The PDK used here is ASAP7 with modified .lib files: the timing, capacitance and power values were changed, while the .lef, .gds and wire RC files are unchanged. All results below are for the modified .lib, and differ from what the original PDK gives.

$ cat config.mk
export PLATFORM = asap7
export DESIGN_NAME = lift_cmd_fifo_writer
export DESIGN_NICKNAME = d
export VERILOG_FILES = /design/src/rtl/lift_cmd_fifo_writer.sv
export SDC_FILE = /design/constraint.sdc
export NUM_CORES = 1
export LEC_CHECK = 0
export BUFFER_PORTS_ARGS = -buffer_cell BUFx4_ASAP7_75t_R
export CORE_ASPECT_RATIO = 0.75
export CORE_UTILIZATION = 35
export CORNER = WC
export DETAILED_ROUTE_END_ITERATION = 7
export SLEW_MARGIN = 20
export SYNTH_ARGS = -nofsm -noshare
export SYNTH_HDL_FRONTEND = slang
export SYNTH_SLANG_ARGS = --single-unit
export TNS_END_PERCENT = 30
export WC_NLDM_LIB_FILES = /design/modified/asap7sc7p5t_AO_RVT_SS_nldm_211120.lib /design/modified/asap7sc7p5t_INVBUF_RVT_SS_nldm_220122.lib /design/modified/asap7sc7p5t_OA_RVT_SS_nldm_211120.lib /design/modified/asap7sc7p5t_SIMPLE_RVT_SS_nldm_211120.lib /design/modified/asap7sc7p5t_SEQ_RVT_SS_nldm_220123.lib
$ cat constraint.sdc
# times in ps, capacitances in fF
create_clock -name write_clk -period 835 [get_ports write_clk]
set_clock_uncertainty 5 [all_clocks]
set_input_delay 167 -clock write_clk [delete_from_list [all_inputs] [get_ports write_clk]]
set_output_delay 167 -clock write_clk [all_outputs]
set_load 2 [all_outputs]
$ cat src/rtl/lift_cmd_fifo_writer.sv
// Write-side producer for the lift command FIFO: packs valid/ready commands into
// 12-bit words, buffers them in a small queue and injects a priority ESTOP word.
module lift_cmd_fifo_writer #(
    parameter int unsigned DATASIZE = 12,
    parameter int unsigned QDEPTH   = 4,
    parameter int unsigned CNTW     = 16
) (
    input  logic                      write_clk,
    input  logic                      read_reset_n,
    input  logic                      cmd_valid,
    output logic                      cmd_ready,
    input  logic [1:0]                cmd_op,
    input  logic [3:0]                cmd_floor,
    input  logic [5:0]                cmd_slot,
    input  logic                      estop,
    input  logic                      write_full,
    output logic                      write_enable,
    output logic [DATASIZE-1:0]       write_data,
    output logic [$clog2(QDEPTH):0]   queue_level,
    output logic [CNTW-1:0]           word_count,
    output logic                      illegal_op,
    output logic                      busy
);

    localparam int unsigned AW = $clog2(QDEPTH);
    localparam int unsigned LW = AW + 1;
    localparam logic [DATASIZE-1:0] ESTOP_WORD = '1;

    typedef enum logic [1:0] {S_IDLE, S_RUN, S_ESTOP} state_t;

    state_t                state, state_nxt;
    logic                  busy_d;
    logic                  estop_q, estop_rise, estop_go;
    logic                  accept, cmd_legal, acc_legal;
    logic                  xfer, q_empty, pop, push, bypass;
    logic [DATASIZE-1:0]   cmd_word;
    logic                  hold_valid, hold_valid_d;
    logic [DATASIZE-1:0]   hold_data, hold_data_d;
    logic [LW-1:0]         level_d;
    logic [AW-1:0]         wr_ptr, rd_ptr;
    logic [DATASIZE-1:0]   mem [QDEPTH];

    // Handshake and transfer qualifiers
    assign estop_rise = estop & ~estop_q;
    assign estop_go   = estop_rise & (state != S_ESTOP);
    assign cmd_ready  = (state != S_ESTOP) & (queue_level < LW'(QDEPTH)) & ~estop_rise;
    assign accept     = cmd_valid & cmd_ready;
    assign cmd_legal  = (cmd_op != 2'b11);
    assign acc_legal  = accept & cmd_legal;
    assign cmd_word   = DATASIZE'({cmd_op, cmd_floor, cmd_slot});
    assign xfer       = hold_valid & ~write_full;
    assign q_empty    = (queue_level == '0);
    assign pop        = xfer & ~q_empty & ~estop_go;
    assign bypass     = acc_legal & q_empty & (~hold_valid | xfer);
    assign push       = acc_legal & ~bypass;

    assign write_enable = hold_valid;
    assign write_data   = hold_data;

    // Holding register and queue occupancy next values
    always_comb begin
        hold_valid_d = hold_valid;
        hold_data_d  = hold_data;
        level_d      = queue_level;
        if (estop_go) begin
            hold_valid_d = 1'b1;
            hold_data_d  = ESTOP_WORD;
        end else if (xfer) begin
            if (!q_empty) begin
                hold_data_d = mem[rd_ptr];
            end else if (bypass) begin
                hold_data_d = cmd_word;
            end else begin
                hold_valid_d = 1'b0;
            end
        end else if (bypass) begin
            hold_valid_d = 1'b1;
            hold_data_d  = cmd_word;
        end
        if (estop_go) begin
            level_d = '0;
        end else if (push && !pop) begin
            level_d = queue_level + LW'(1);
        end else if (pop && !push) begin
            level_d = queue_level - LW'(1);
        end
    end

    always_ff @(posedge write_clk or negedge read_reset_n) begin
        if (!read_reset_n) begin
            state <= S_IDLE;
        end else begin
            state <= state_nxt;
        end
    end

    always_comb begin
        state_nxt = state;
        case (state)
            S_IDLE: begin
                if (estop_go)       state_nxt = S_ESTOP;
                else if (acc_legal) state_nxt = S_RUN;
            end
            S_RUN: begin
                if (estop_go)                            state_nxt = S_ESTOP;
                else if (!hold_valid_d && level_d == '0) state_nxt = S_IDLE;
            end
            S_ESTOP: begin
                if (xfer) state_nxt = S_IDLE;
            end
            default: state_nxt = S_IDLE;
        endcase
    end

    always_comb begin
        busy_d = (state_nxt != S_IDLE);
    end

    always_ff @(posedge write_clk or negedge read_reset_n) begin
        if (!read_reset_n) begin
            estop_q     <= 1'b0;
            hold_valid  <= 1'b0;
            hold_data   <= '0;
            queue_level <= '0;
            wr_ptr      <= '0;
            rd_ptr      <= '0;
            word_count  <= '0;
            illegal_op  <= 1'b0;
            busy        <= 1'b0;
        end else begin
            estop_q     <= estop;
            hold_valid  <= hold_valid_d;
            hold_data   <= hold_data_d;
            queue_level <= level_d;
            busy        <= busy_d;
            word_count  <= word_count + CNTW'(xfer);
            if (accept && !cmd_legal) illegal_op <= 1'b1;
            if (estop_go) begin
                wr_ptr <= '0;
                rd_ptr <= '0;
            end else begin
                if (push) wr_ptr <= wr_ptr + AW'(1);
                if (pop)  rd_ptr <= rd_ptr + AW'(1);
            end
        end
    end

    // Queue storage carries no reset; occupancy is tracked by queue_level
    always_ff @(posedge write_clk) begin
        if (push) mem[wr_ptr] <= cmd_word;
    end

endmodule

$ cat asap7_excerpts/config.mk
# Some lines of asap7/config.mk
# A value set with ?= is a default, which the design's own settings replace.
export DONT_USE_CELLS          = *x1p*_ASAP7* *xp*_ASAP7*
export DONT_USE_CELLS          += SDF* ICG*
export PLACE_DENSITY ?= 0.60
export MIN_ROUTING_LAYER       ?= M2
export MIN_CLK_ROUTING_LAYER   ?= M4
export MAX_ROUTING_LAYER       ?= M7
$ cat asap7_excerpts/tech.lef
# Some lines of asap7/lef/asap7_tech_1x_201209.lef
LAYER M1
  TYPE ROUTING ;
  DIRECTION VERTICAL ;
  PITCH 0.036 ;
  WIDTH 0.018 ;
END M1
LAYER M2
  TYPE ROUTING ;
  DIRECTION HORIZONTAL ;
  WIDTH 0.018 ;
  PITCH 0.045 0.036 ;
END M2
LAYER M3
  TYPE ROUTING ;
  DIRECTION VERTICAL ;
  PITCH 0.036 ;
  WIDTH 0.018 ;
END M3
LAYER M4
  TYPE ROUTING ;
  DIRECTION HORIZONTAL ;
  PITCH 0.048 ;
  WIDTH 0.024 ;
END M4
LAYER M5
  TYPE ROUTING ;
  DIRECTION VERTICAL ;
  PITCH 0.048 ;
  WIDTH 0.024 ;
END M5
LAYER M6
  TYPE ROUTING ;
  DIRECTION HORIZONTAL ;
  PITCH 0.064 ;
  WIDTH 0.032 ;
END M6
LAYER M7
  TYPE ROUTING ;
  DIRECTION VERTICAL ;
  PITCH 0.064 ;
  WIDTH 0.032 ;
  TYPE ROUTING ;
  DIRECTION VERTICAL ;
END M7
# Some lines of asap7/lef/asap7sc7p5t_28_R_1x_220121a.lef
SITE asap7sc7p5t
  CLASS CORE ;
  SIZE 0.054 BY 0.270 ;
END asap7sc7p5t
$ cat asap7_excerpts/setRC.tcl
# Some lines of asap7/setRC.tcl
# Resistance in kohm and capacitance in fF, per um of wire. Final timing uses extracted values instead.
set_layer_rc -layer M2 -resistance 4.62311E-02 -capacitance 1.84542E-01
set_layer_rc -layer M3 -resistance 3.63251E-02 -capacitance 1.53955E-01
set_layer_rc -layer M4 -resistance 2.03083E-02 -capacitance 1.89434E-01
set_layer_rc -layer M5 -resistance 1.93005E-02 -capacitance 1.71593E-01
set_layer_rc -layer M6 -resistance 1.18619E-02 -capacitance 1.76146E-01
set_layer_rc -layer M7 -resistance 1.25311E-02 -capacitance 1.47030E-01
set_wire_rc -signal -resistance 3.23151E-02 -capacitance 1.73323E-01
set_wire_rc -clock -resistance 5.13971E-02 -capacitance 1.44549E-01
$ cat asap7_excerpts/modified/cells.lib
/* Modified .lib (not the original ASAP7 values) */
/* An excerpt, not the whole library; the values are the modified ones that the flow read. Cells:
   for some kinds of gate, the type with the most total area after synthesis (run 1). Some cells of
   the worst setup path after layout (run 1) are included. Delay tables are given for some arcs of
   that path, cut to the rows and columns near its slews and loads. Where several tables fit an
   arc's edges, the slowest sets its delay; tables that set no delay on this path are left out.
   Further tables are examples, with their first few index points only. Units and nominal
   conditions, the same in each file, are given once. Everything else is left out. */
/* /design/modified/asap7sc7p5t_AO_RVT_SS_nldm_211120.lib (modified) */
library (asap7sc7p5t_AO_RVT_SS_nldm_211120) {
  delay_model : table_lookup;
  capacitive_load_unit (1,ff);
  leakage_power_unit : "1pW";
  time_unit : "1ps";
  voltage_unit : "1V";
  nom_voltage : 0.63;
  lu_table_template (delay_template_7x7_x1) {
    variable_1 : input_net_transition;
    variable_2 : total_output_net_capacitance;
  }
  power_lut_template (power_template_7x7_x1) {
    variable_1 : input_transition_time;
    variable_2 : total_output_net_capacitance;
  }
  cell (AO21x1_ASAP7_75t_R) {
    area : 0.08748;
    leakage_power () {
      value : 1148.81;
    }
    pin (Y) {
      direction : output;
      function : "(A1 * A2) + (B)";
      internal_power () {
        related_pin : "B";
        when : "(!A1 * !A2)";
        rise_power (power_template_7x7_x1) {
          index_1 ("5, 10, 20");
          index_2 ("0.72, 1.44");
          values ( \
            "0.0677053, 0.0699263", \
            "0.0657441, 0.0680511", \
            "0.0621382, 0.0641794" \
          );
        }
      }
    }
    pin (A1) {
      direction : input;
      capacitance : 0.622552;
    }
    pin (A2) {
      direction : input;
      capacitance : 0.639185;
    }
    pin (B) {
      direction : input;
      capacitance : 0.640261;
    }
  }
  cell (AO221x2_ASAP7_75t_R) {
    area : 0.16038;
    pin (Y) {
      direction : output;
      function : "(A1 * A2) + (B1 * B2) + (C)";
      timing () {
        related_pin : "B1";
        timing_sense : positive_unate;
        timing_type : combinational;
        when : "(A1 * !A2 * B2 * !C)";
        cell_rise (delay_template_7x7_x1) {
          index_1 ("40, 80");
          index_2 ("2.88, 5.76, 11.52");
          values ( \
            "98.0225, 116.461, 149.427", \
            "118.455, 136.993, 169.774" \
          );
        }
      }
    }
    pin (A1) {
      direction : input;
      capacitance : 0.52815;
    }
    pin (A2) {
      direction : input;
      capacitance : 0.489531;
    }
    pin (B1) {
      direction : input;
      capacitance : 0.585114;
    }
    pin (B2) {
      direction : input;
      capacitance : 0.545211;
    }
    pin (C) {
      direction : input;
      capacitance : 0.541853;
    }
  }
}
/* /design/modified/asap7sc7p5t_INVBUF_RVT_SS_nldm_220122.lib (modified) */
library (asap7sc7p5t_INVBUF_RVT_SS_nldm_211120) {
  lu_table_template (delay_template_7x7_x1) {
    variable_1 : input_net_transition;
    variable_2 : total_output_net_capacitance;
  }
  cell (BUFx2_ASAP7_75t_R) {
    area : 0.0729;
    leakage_power () {
      value : 905.232;
    }
    pin (Y) {
      direction : output;
      function : "A";
    }
    pin (A) {
      direction : input;
      capacitance : 0.62806;
    }
  }
  cell (BUFx4_ASAP7_75t_R) {
    area : 0.10206;
    pin (Y) {
      direction : output;
      function : "A";
      timing () {
        related_pin : "A";
        timing_sense : positive_unate;
        timing_type : combinational;
        cell_fall (delay_template_7x7_x1) {
          index_1 ("20, 40, 80");
          index_2 ("2.88, 5.76");
          values ( \
            "69.0667, 77.6288", \
            "80.5654, 89.0368", \
            "101.969, 110.592" \
          );
        }
      }
    }
    pin (A) {
      direction : input;
      capacitance : 0.634117;
    }
  }
  cell (INVx1_ASAP7_75t_R) {
    area : 0.04374;
    leakage_power () {
      value : 388.937;
    }
    pin (Y) {
      direction : output;
      function : "!A";
    }
    pin (A) {
      direction : input;
      capacitance : 0.682944;
    }
  }
  cell (INVx3_ASAP7_75t_R) {
    area : 0.0729;
    pin (Y) {
      direction : output;
      function : "!A";
      timing () {
        related_pin : "A";
        timing_sense : negative_unate;
        timing_type : combinational;
        cell_rise (delay_template_7x7_x1) {
          index_1 ("40, 80");
          index_2 ("1.44, 2.88, 5.76, 11.52");
          values ( \
            "28.5127, 37.6535, 51.4149, 73.0031", \
            "37.1797, 49.8718, 69.3087, 97.4526" \
          );
        }
      }
    }
    pin (A) {
      direction : input;
      capacitance : 1.93776;
    }
  }
  cell (INVx5_ASAP7_75t_R) {
    area : 0.10206;
    pin (Y) {
      direction : output;
      function : "!A";
      timing () {
        related_pin : "A";
        timing_sense : negative_unate;
        timing_type : combinational;
        cell_fall (delay_template_7x7_x1) {
          index_1 ("40, 80");
          index_2 ("2.88, 5.76, 11.52");
          values ( \
            "27.2533, 36.0218, 48.8691", \
            "36.5702, 48.5955, 66.8552" \
          );
        }
      }
    }
    pin (A) {
      direction : input;
      capacitance : 3.18339;
    }
  }
}
/* /design/modified/asap7sc7p5t_OA_RVT_SS_nldm_211120.lib (modified) */
library (asap7sc7p5t_OA_RVT_SS_nldm_211120) {
  lu_table_template (delay_template_7x7_x1) {
    variable_1 : input_net_transition;
    variable_2 : total_output_net_capacitance;
  }
  cell (OA21x2_ASAP7_75t_R) {
    area : 0.10206;
    leakage_power () {
      value : 1048.19;
    }
    pin (Y) {
      direction : output;
      function : "(A1 * B) + (A2 * B)";
      timing () {
        related_pin : "A1";
        timing_sense : positive_unate;
        timing_type : combinational;
        cell_rise (delay_template_7x7_x1) {
          index_1 ("5, 10, 20");
          index_2 ("1.44, 2.88, 5.76");
          values ( \
            "38.6525, 46.0794, 59.042", \
            "40.6124, 48.0494, 61.0163", \
            "45.0313, 52.4329, 65.4097" \
          );
        }
      }
    }
    pin (A1) {
      direction : input;
      capacitance : 0.492485;
    }
    pin (A2) {
      direction : input;
      capacitance : 0.521207;
    }
    pin (B) {
      direction : input;
      capacitance : 0.510344;
    }
  }
}
/* /design/modified/asap7sc7p5t_SIMPLE_RVT_SS_nldm_211120.lib (modified) */
library (asap7sc7p5t_SIMPLE_RVT_SS_nldm_211120) {
  lu_table_template (delay_template_7x7_x1) {
    variable_1 : input_net_transition;
    variable_2 : total_output_net_capacitance;
  }
  power_lut_template (power_template_7x7_x1) {
    variable_1 : input_transition_time;
    variable_2 : total_output_net_capacitance;
  }
  cell (AND4x1_ASAP7_75t_R) {
    area : 0.10206;
    leakage_power () {
      value : 1023.72;
    }
    pin (Y) {
      direction : output;
      function : "(A * B * C * D)";
      timing () {
        related_pin : "A";
        timing_sense : positive_unate;
        timing_type : combinational;
        cell_rise (delay_template_7x7_x1) {
          index_1 ("5, 10, 20");
          index_2 ("0.72, 1.44");
          values ( \
            "53.2885, 62.1482", \
            "54.7008, 63.529", \
            "57.8926, 66.7285" \
          );
        }
      }
    }
    pin (A) {
      direction : input;
      capacitance : 0.647081;
    }
    pin (B) {
      direction : input;
      capacitance : 0.597801;
    }
    pin (C) {
      direction : input;
      capacitance : 0.593552;
    }
    pin (D) {
      direction : input;
      capacitance : 0.615983;
    }
  }
  cell (NAND2x1_ASAP7_75t_R) {
    area : 0.08748;
    leakage_power () {
      value : 520.149;
    }
    pin (Y) {
      direction : output;
      function : "(!A) + (!B)";
      timing () {
        related_pin : "A";
        timing_sense : negative_unate;
        timing_type : combinational;
        cell_rise (delay_template_7x7_x1) {
          index_1 ("5, 10");
          index_2 ("0.72, 1.44");
          values ( \
            "18.1154, 23.8596", \
            "20.1053, 25.8988" \
          );
        }
      }
      internal_power () {
        related_pin : "B";
        rise_power (power_template_7x7_x1) {
          index_1 ("5, 10");
          index_2 ("0.72, 1.44");
          values ( \
            "0.142447, 0.146903", \
            "0.136597, 0.142176" \
          );
        }
      }
    }
    pin (A) {
      direction : input;
      capacitance : 0.980393;
    }
    pin (B) {
      direction : input;
      capacitance : 0.979911;
    }
  }
  cell (NOR2x1_ASAP7_75t_R) {
    area : 0.08748;
    leakage_power () {
      value : 960.296;
    }
    pin (Y) {
      direction : output;
      function : "(!A * !B)";
      timing () {
        related_pin : "A";
        timing_sense : negative_unate;
        timing_type : combinational;
        cell_rise (delay_template_7x7_x1) {
          index_1 ("5, 10");
          index_2 ("0.72, 1.44");
          values ( \
            "18.2676, 24.3592", \
            "20.4056, 26.5424" \
          );
        }
      }
    }
    pin (A) {
      direction : input;
      capacitance : 1.08124;
    }
    pin (B) {
      direction : input;
      capacitance : 1.099;
    }
  }
  cell (OR3x1_ASAP7_75t_R) {
    area : 0.08748;
    leakage_power () {
      value : 528.766;
    }
    pin (Y) {
      direction : output;
      function : "(A) + (B) + (C)";
      timing () {
        related_pin : "A";
        timing_sense : positive_unate;
        timing_type : combinational;
        cell_rise (delay_template_7x7_x1) {
          index_1 ("5, 10, 20");
          index_2 ("0.72, 1.44");
          values ( \
            "23.6785, 29.6771", \
            "25.8251, 31.8532", \
            "30.106, 36.1021" \
          );
        }
      }
    }
    pin (A) {
      direction : input;
      capacitance : 0.642539;
    }
    pin (B) {
      direction : input;
      capacitance : 0.597757;
    }
    pin (C) {
      direction : input;
      capacitance : 0.598366;
    }
  }
  cell (TIEHIx1_ASAP7_75t_R) {
    area : 0.04374;
    leakage_power () {
      value : 0.86896;
    }
    pin (H) {
      direction : output;
      function : "1";
    }
  }
  cell (XNOR2x2_ASAP7_75t_R) {
    area : 0.16038;
    leakage_power () {
      value : 2361.57;
    }
    pin (Y) {
      direction : output;
      function : "(A * B) + (!A * !B)";
      timing () {
        related_pin : "A";
        timing_sense : positive_unate;
        timing_type : combinational;
        when : "B";
        cell_rise (delay_template_7x7_x1) {
          index_1 ("5, 10, 20");
          index_2 ("1.44, 2.88");
          values ( \
            "36.7375, 43.5174", \
            "38.2622, 45.0445", \
            "41.2671, 48.037" \
          );
        }
      }
    }
    pin (A) {
      direction : input;
      capacitance : 1.05556;
    }
    pin (B) {
      direction : input;
      capacitance : 1.00479;
    }
  }
}
/* /design/modified/asap7sc7p5t_SEQ_RVT_SS_nldm_220123.lib (modified) */
library (asap7sc7p5t_SEQ_RVT_SS_nldm_220123) {
  lu_table_template (delay_template_7x7) {
    variable_1 : input_net_transition;
    variable_2 : total_output_net_capacitance;
  }
  power_lut_template (passive_power_template_7x1) {
    variable_1 : input_transition_time;
  }
  cell (DFFASRHQNx1_ASAP7_75t_R) {
    area : 0.37908;
    leakage_power () {
      value : 3443.78;
    }
    pin (QN) {
      direction : output;
      function : "IQN";
      timing () {
        related_pin : "CLK";
        timing_sense : non_unate;
        timing_type : rising_edge;
        cell_fall (delay_template_7x7) {
          index_1 ("20, 40, 80");
          index_2 ("2.88, 5.76");
          values ( \
            "105.056, 124.779", \
            "111.693, 131.403", \
            "122.304, 142.034" \
          );
        }
      }
    }
    pin (CLK) {
      direction : input;
      capacitance : 0.48172;
      internal_power () {
        when : "(!D * !RESETN * !SETN * !QN)";
        rise_power (passive_power_template_7x1) {
          index_1 ("5, 10");
          values ( \
            "0.197409, 0.195947" \
          );
        }
      }
    }
    pin (D) {
      direction : input;
      capacitance : 0.58587;
    }
    pin (RESETN) {
      direction : input;
      capacitance : 0.781468;
    }
    pin (SETN) {
      direction : input;
      capacitance : 1.13932;
    }
    ff (IQN,IQNN) {
      clear : "!SETN";
      clocked_on : "CLK";
      next_state : "!D";
      preset : "!RESETN";
    }
  }
}
(results with the modified .lib)
======== Cells and area after synthesis (run 1), for the excerpt's cell types ========
cells by type
  cell type         number  area (um2)
  DFFASRHQNx1       41      15.542
  NAND2x1           55      4.811
  AO21x1            51      4.461
  OA21x2            30      3.062
  INVx1             62      2.712
  AND4x1            24      2.449
  XNOR2x2           14      2.245
  BUFx2             19      1.385
  NOR2x1            13      1.137
  OR3x1             10      0.875
  AO221x2           1       0.160
  INVx3             2       0.146
  INVx5             1       0.102
  TIEHIx1           1       0.044
  other types (24)  137     24.480
  total             461     63.613

======== Slew, load and delay along the final worst setup path (run 1) ========
With extracted wires. A load is pins plus wire; the timer also models wire resistance, so a delay can differ from the table's value at that load.
start of the path
  path kind ............................... flip-flop to output port
  clock arrival at the launching flip-flop .. 163.3 ps
arc by arc
  cell type    timing arc  edge in and out  input wire delay (ps)  input slew (ps)  fanout  output load (fF)  arc delay (ps)  output arrival (ps)
  DFFASRHQNx1  CLK -> QN   rise -> fall     0.0                    64.8             3       3.32              121.2           284.5
  INVx3        A -> Y      fall -> rise     0.3                    62.6             4       3.38              47.4            332.2
  AO221x2      B1 -> Y     rise -> rise     0.3                    57.1             3       4.66              118.1           450.5
  INVx5        A -> Y      rise -> fall     0.3                    78.8             7       5.94              48.5            499.3
  BUFx4        A -> Y      fall -> fall     1.0                    53.2             1       2.28              85.8            586.1
at the end point
  arrival ................................. 586.3 ps
  required time ........................... 663.0 ps
  slack ................................... 76.7 ps

(results with the modified .lib)
==> impl_metrics.yaml, run 1 <==
floorplan:
  io_pins: 52
  initial_core_util_pct: 36.2
  rows: 42
  die-area_sq_um: 240
  dieHeight_um: 13.7
  fp.dieW_um: 17.6
  core-area_sq_um: 176
sta:
  maxSlewViolCount: 0
  finalSetupTns_ps: 0
  setup_viol: 0
  rsz0062_at_grt: "false"
  fin_ws_ps: 76.7
  hold_viol_final: 0
  max-slew-margin-rel_pct: 25.9
  fmax_mhz: 1320
  tightest_slew_ps: 237
  min_period_over_period_pct: 90.8
  min_period_ps: 758
critical_path:
  cp-end-kind: "output port"
  crit_required_ps: 663
  worstPathMaxFanout: 7
  worst_ep_arrival_time_ps: 586
  crit_type: "reg -> out"
  cp-start-kind: "register"
yosys:
  ys_seq_area_share_pct: 46.4
  ys_warn_count: 1
  synth_area_per_cell_sq_um: 0.138
  syn_inst: 461
  synth-seq-cells: 89
  async_flop_share_pct: 46.1
  ys.flop_type: "DFFHQNx1"
  synth_cell_types: 38
  synth_area_sq_um: 63.6
grt:
  grt_pass1_wl_um: 2020
  grt_max_degree: 51
  grt.overflow.total: 0
  first_global_vias: 3989
  grtUsageTotal_pct: 6.64
cts:
  cts.sinks: 89
  cts_made_buffers: 9
  clockBufferDepth: 2
  htreeDepth: 3
  cts_root_buf: "BUFx4"
  cts_tree: "built"
  clk_pin_slew_ps: 65
  clkLatencyLatePin_ps: 166
run_status:
  status: "complete, no violations"
drt:
  ant_nets: 0
  wl_per_cell_um: 1.98
  drt_first_pass_iters: 4
  first_iter_violations: 98
  vias_per_cell: 6.89
  drt_wl_total_um: 1260
  num_vias: 4392
  drc_errors: 0
place:
  dp_slack_ps: 34.4
  dp_hpwl_um: 920
  port_buffers: 51
  post-place-cells: 618
  gp_congestion: 0.560
power_and_ir_drop:
  leakagePower_nw: 493
  ir_worst_vdd_uv: 1680
  powerDensity_mw_per_mm2: 6000
final_layout:
  area_growth_pct: 16.1
  fillCellCount: 872
  finalNonFillerCells: 637
  drive_gt1_share_pct: 31.6
  final_nets: 565
  antenna_cells: 0
hold_path:
  hp-class: "in -> reg"
flow_run:
  max-cap-violations: 0
[sequential cells by signal, summed over array words and instances (netlist names), 2 cells and up]
| name | flops |
|---|---|
| mem | 48 |
| write_data | 12 |
| rd_ptr | 2 |
| wr_ptr | 2 |
| word_count | 16 |
| state | 2 |
| queue_level | 3 |
[Yosys cell counts, drive strengths merged, types with 12 or more instances]
cell / number / share of area, %
INV: 65 / 4.7
NAND2: 55 / 7.6
OR3: 12 / 1.7
BUF: 29 / 3.7
OA21: 30 / 4.8
AND4: 24 / 3.9
DFFASRHQN: 41 / 24
XNOR2: 16 / 4.1
OA211: 25 / 4.6
NOR2: 13 / 1.8
AO221: 14 / 3.2
DFFHQN: 48 / 22
AO21: 51 / 7.0
[metal layers]
metal | vias to the layer above | wire (um) | track usage, % | share of wire [%]
M2 | 2407 | 557 | 17.1 | 44
M3 | 256 | 527 | 11.2 | 42
M6 | 0 | 0 | 0 | 0
M7 | - | 0 | 0 | 0
M5 | 0 | 33 | 1.73 | 2.6
M4 | 37 | 141 | 2.69 | 11
M1 | 1692 | - | - | -
[cell usage in the layout, fill, tap and decap left out, types with 2 or more instances in the layout]
cell type,count
INVx1,63
BUFx4,60
NAND2x1,55
AO21x1,51
DFFHQNx1,48
DFFASRHQNx1,41
TIEHIx1,41
OA21x2,30
OA211x2,25
AND4x1,24
XNOR2x2,14
NOR2x1,13
AO221x1,13
BUFx2,11
OR3x1,10
AND2x2,8
AND3x1,7
BUFx10,4
OR4x2,3
OAI21x1,3
OR2x2,3
OR5x2,2
INVx3,2
NAND3x1,2
OR3x2,2
XNOR2x1,2
[layout make-up]
class | count | area, sq um | share of cell area [%]
Sequential cell | 89 | 29.5 | 40.0
Inverter | 65 | 2.96 | 4.01
Tap cell | 84 | 2.45 | 3.32
Tie cell | 41 | 1.79 | 2.43
Clock inverter | 2 | 0.131 | 0.178
Timing Repair Buffer | 65 | 6.62 | 8.97
Multi-Input combinational cell | 277 | 28.7 | 38.9
Clock buffer | 14 | 1.65 | 2.23
[final timing paths]
path / slack [ps] / depth (start not counted) / endpoint / startpoint
min reg2reg: 104 / 2 / mem[3][0]$_DFFE_PP_ / mem[3][0]$_DFFE_PP_
max: 77 / 4 / cmd_ready / state[1]$_DFF_PN0_
max in group asynchronous: 566 / 4 / word_count[14]$_DFF_PN0_ / read_reset_n
min in group asynchronous: 44 / 2 / queue_level[1]$_DFF_PN0_ / read_reset_n
max reg2reg: 130 / 7 / mem[0][6]$_DFFE_PP_ / queue_level[2]$_DFF_PN0_
min: 27 / 1 / estop_q$_DFF_PN0_ / estop
[critical path: stages, from the launching register on]
cell and delay, ps:
DFFASRHQNx1 121, INVx3 47, AO221x2 118, INVx5 48, BUFx4 86
[cell families after synthesis]
group	share of synthesized area (%)
and+or+nand+nor	19.9
AOI/OAI and AO/OA	21.1
buffers and inverters	8.39
DFF	46.4
xor gates and xnor gates	4.08
other	0.0688
[report_power, final]
part	internal, W	total [W]	switching (W)
clock	0.0000176	0.0000528	0.0000351
combinational	0.0000872	0.000199	0.000111
sequential	0.000156	0.000192	0.0000355
total	0.000261	0.000443	0.000182
[repair_timing]
item                                   4_1_cts  5_1_grt
resized for setup                            0        0
hold buffers                                 0        1
setup buffers                                0        0
endpoints found under the hold margin        0        7
[metrics by stage]
| stage | util [%] | power (W) | area (sq um) | hold slack, ps |
|---|---|---|---|---|
| global route | 42.0 | 0.000463 | 73.8 | 11.5 |
| floorplan | - | 0.000352 | 65.4 | 101 |
| detailed placement | 40.7 | 0.000394 | 71.6 | 103 |
| CTS | 41.7 | 0.000445 | 73.4 | 21.6 |
| global placement | 40.7 | 0.000392 | 71.6 | 103 |
| finish | 42.0 | 0.000443 | 73.8 | 26.5 |
Note: power is estimated with default switching activity, not from simulation.
==> inputs of run 2 (changes only) <==
--- a/config.mk
+++ b/config.mk
@@ -9,5 +9,6 @@
 export CORE_ASPECT_RATIO = 0.75
-export CORE_UTILIZATION = 35
+export CORE_UTILIZATION = 34
 export CORNER = WC
 export DETAILED_ROUTE_END_ITERATION = 7
+export SKIP_CTS_REPAIR_TIMING = 1
 export SLEW_MARGIN = 20
--- a/constraint.sdc
+++ b/constraint.sdc
@@ -5,2 +5,2 @@
 set_output_delay 167 -clock write_clk [all_outputs]
-set_load 2 [all_outputs]
+set_load 5 [all_outputs]
(results with the modified .lib)
==> run 2 against run 1 <==
Total power rose by 3.6%; via count shrank 0.91%; routed wire length grew 0.48%; core utilization decreased by 1.8 points; die area rose by 2.6%; global-route usage down 0.25 points; sequential cell count unchanged; clock power fell by 5.5%; register-to-register slack got worse by 9.8 ps; combinational power grew 9%; sequential share of layout area increased by 0.095 points.
==> impl_metrics.yaml, run 2 (same netlist as run 1, synthesis figures left out) <==
floorplan:
  die-area_sq_um: 246
  dieHeight_um: 13.8
  initial_core_util_pct: 34.7
  rows: 43
  io_pins: 52
  fp.dieW_um: 17.8
  core-area_sq_um: 183
power_and_ir_drop:
  leakagePower_nw: 490
  powerDensity_mw_per_mm2: 6230
  ir_worst_vdd_uv: 1890
grt:
  grtUsageTotal_pct: 6.39
  grt_max_degree: 51
  first_global_vias: 3855
  grt.overflow.total: 0
  grt_pass1_wl_um: 2010
sta:
  max-slew-margin-rel_pct: 23.2
  rsz0062_at_grt: "false"
  maxSlewViolCount: 0
  min_period_over_period_pct: 93.2
  fmax_mhz: 1290
  hold_viol_final: 0
  fin_ws_ps: 57.0
  finalSetupTns_ps: 0
  tightest_slew_ps: 246
  setup_viol: 0
  min_period_ps: 778
  holdWs_ps: 23.3
cts:
  htreeDepth: 3
  cts_root_buf: "BUFx4"
  clkLatencyLatePin_ps: 168
  clockBufferDepth: 2
  cts.sinks: 89
  clk_pin_slew_ps: 68
  cts_tree: "built"
  cts_made_buffers: 9
critical_path:
  crit_path_max_incr_delay_ps: 130
  cp-end-kind: "output port"
  worstPathMaxFanout: 7
  crit_type: "reg -> out"
  worstPathCellList: "INVx3 -> AO221x2 -> INVx5 -> BUFx4"
  worst_ep_arrival_time_ps: 606
  cp-start-kind: "register"
  crit_family: "buffers and inverters"
  crit_slowest_cell: "AO221x2"
  crit_buf_inv: 3
  crit_required_ps: 663
place:
  gp_congestion: 0.555
  dp_slack_ps: 32.6
  post-place-cells: 620
  dp_hpwl_um: 917
  port_buffers: 51
final_layout:
  final_nets: 565
  area_growth_pct: 15.8
  fillCellCount: 917
  seq_area_sq_um: 29.5
  antenna_cells: 0
  multi_input_area_sq_um: 28.7
  final_common_cell: "INVx1"
  regMostFlops: "mem"
  drive_gt1_share_pct: 31.6
  fin_util_pct: 40.2
  largest_reg_flops: 48
  final_cell_mix: "INVx1 (63), BUFx4 (60), NAND2x1 (55)"
  finalNonFillerCells: 639
drt:
  drt_first_pass_iters: 4
  drt_wl_total_um: 1270
  ant_nets: 0
  first_iter_violations: 172
  drc_errors: 0
  vias_per_cell: 6.81
  num_vias: 4352
  wl_per_cell_um: 1.98
hold_path:
  hp-class: "in -> reg"
flow_run:
  max-cap-violations: 0
run_status:
  status: "complete, no violations"
-- run 2: final cells by class --
| cell class | instances | area share (%) |
|---|---|---|
| Tap cell | 86 | 3.40 |
| Clock buffer | 13 | 1.90 |
| Tie cell | 41 | 2.43 |
| Timing Repair Buffer | 65 | 8.93 |
| Clock inverter | 3 | 0.257 |
| Inverter | 65 | 4.02 |
| Multi-Input combinational cell | 277 | 39.0 |
| Sequential cell | 89 | 40.1 |
-- run 2: final timing paths --
check	start	end	slack (ps)	cells after the start
max	queue_level[2]$_DFF_PN0_	cmd_ready	57	4
min	estop	estop_q$_DFF_PN0_	23	1
max reg2reg	queue_level[2]$_DFF_PN0_	mem[0][5]$_DFFE_PP_	120	7
min reg2reg	mem[0][11]$_DFFE_PP_	mem[0][11]$_DFFE_PP_	104	2
max in group asynchronous	read_reset_n	word_count[13]$_DFF_PN0_	558	4
min in group asynchronous	read_reset_n	illegal_op$_DFFE_PN0P_	40	2
-- run 2: stage by stage --
stage                     power [W]  cell area [sq um]
final                      0.000459               73.7
after CTS                  0.000460               73.2
after global placement     0.000410               71.6
after global routing       0.000478               73.7
after floorplan            0.000371               65.4
after detailed placement   0.000412               71.6
-- run 2: metal layers --
metal	vias to the layer above	wire length [um]	track usage [%]	share of wire (%)
M1	1691	-	-	-
M2	2409	586	17.0	46
M3	216	522	10.3	41
M4	36	117	2.49	9.2
M5	0	39	1.94	3.1
M6	0	0	0	0
M7	-	0	0	0
-- run 2: worst reg2reg max path: stages (launching register included) --
cell	delay (ps)
DFFASRHQNx1	120
INVx3	42
AO221x2	130
INVx5	54
AND3x2	124
BUFx6f	92
AND4x1	71
AO21x1	51
-- run 2: power by group --
| group | leakage (nW) | switching [W] | internal (W) |
|---|---|---|---|
| sequential | 215 | 0.0000354 | 0.000156 |
| combinational | 262 | 0.000130 | 0.0000873 |
| clock | 12.3 | 0.0000353 | 0.0000146 |
| total | 490 | 0.000200 | 0.000258 |
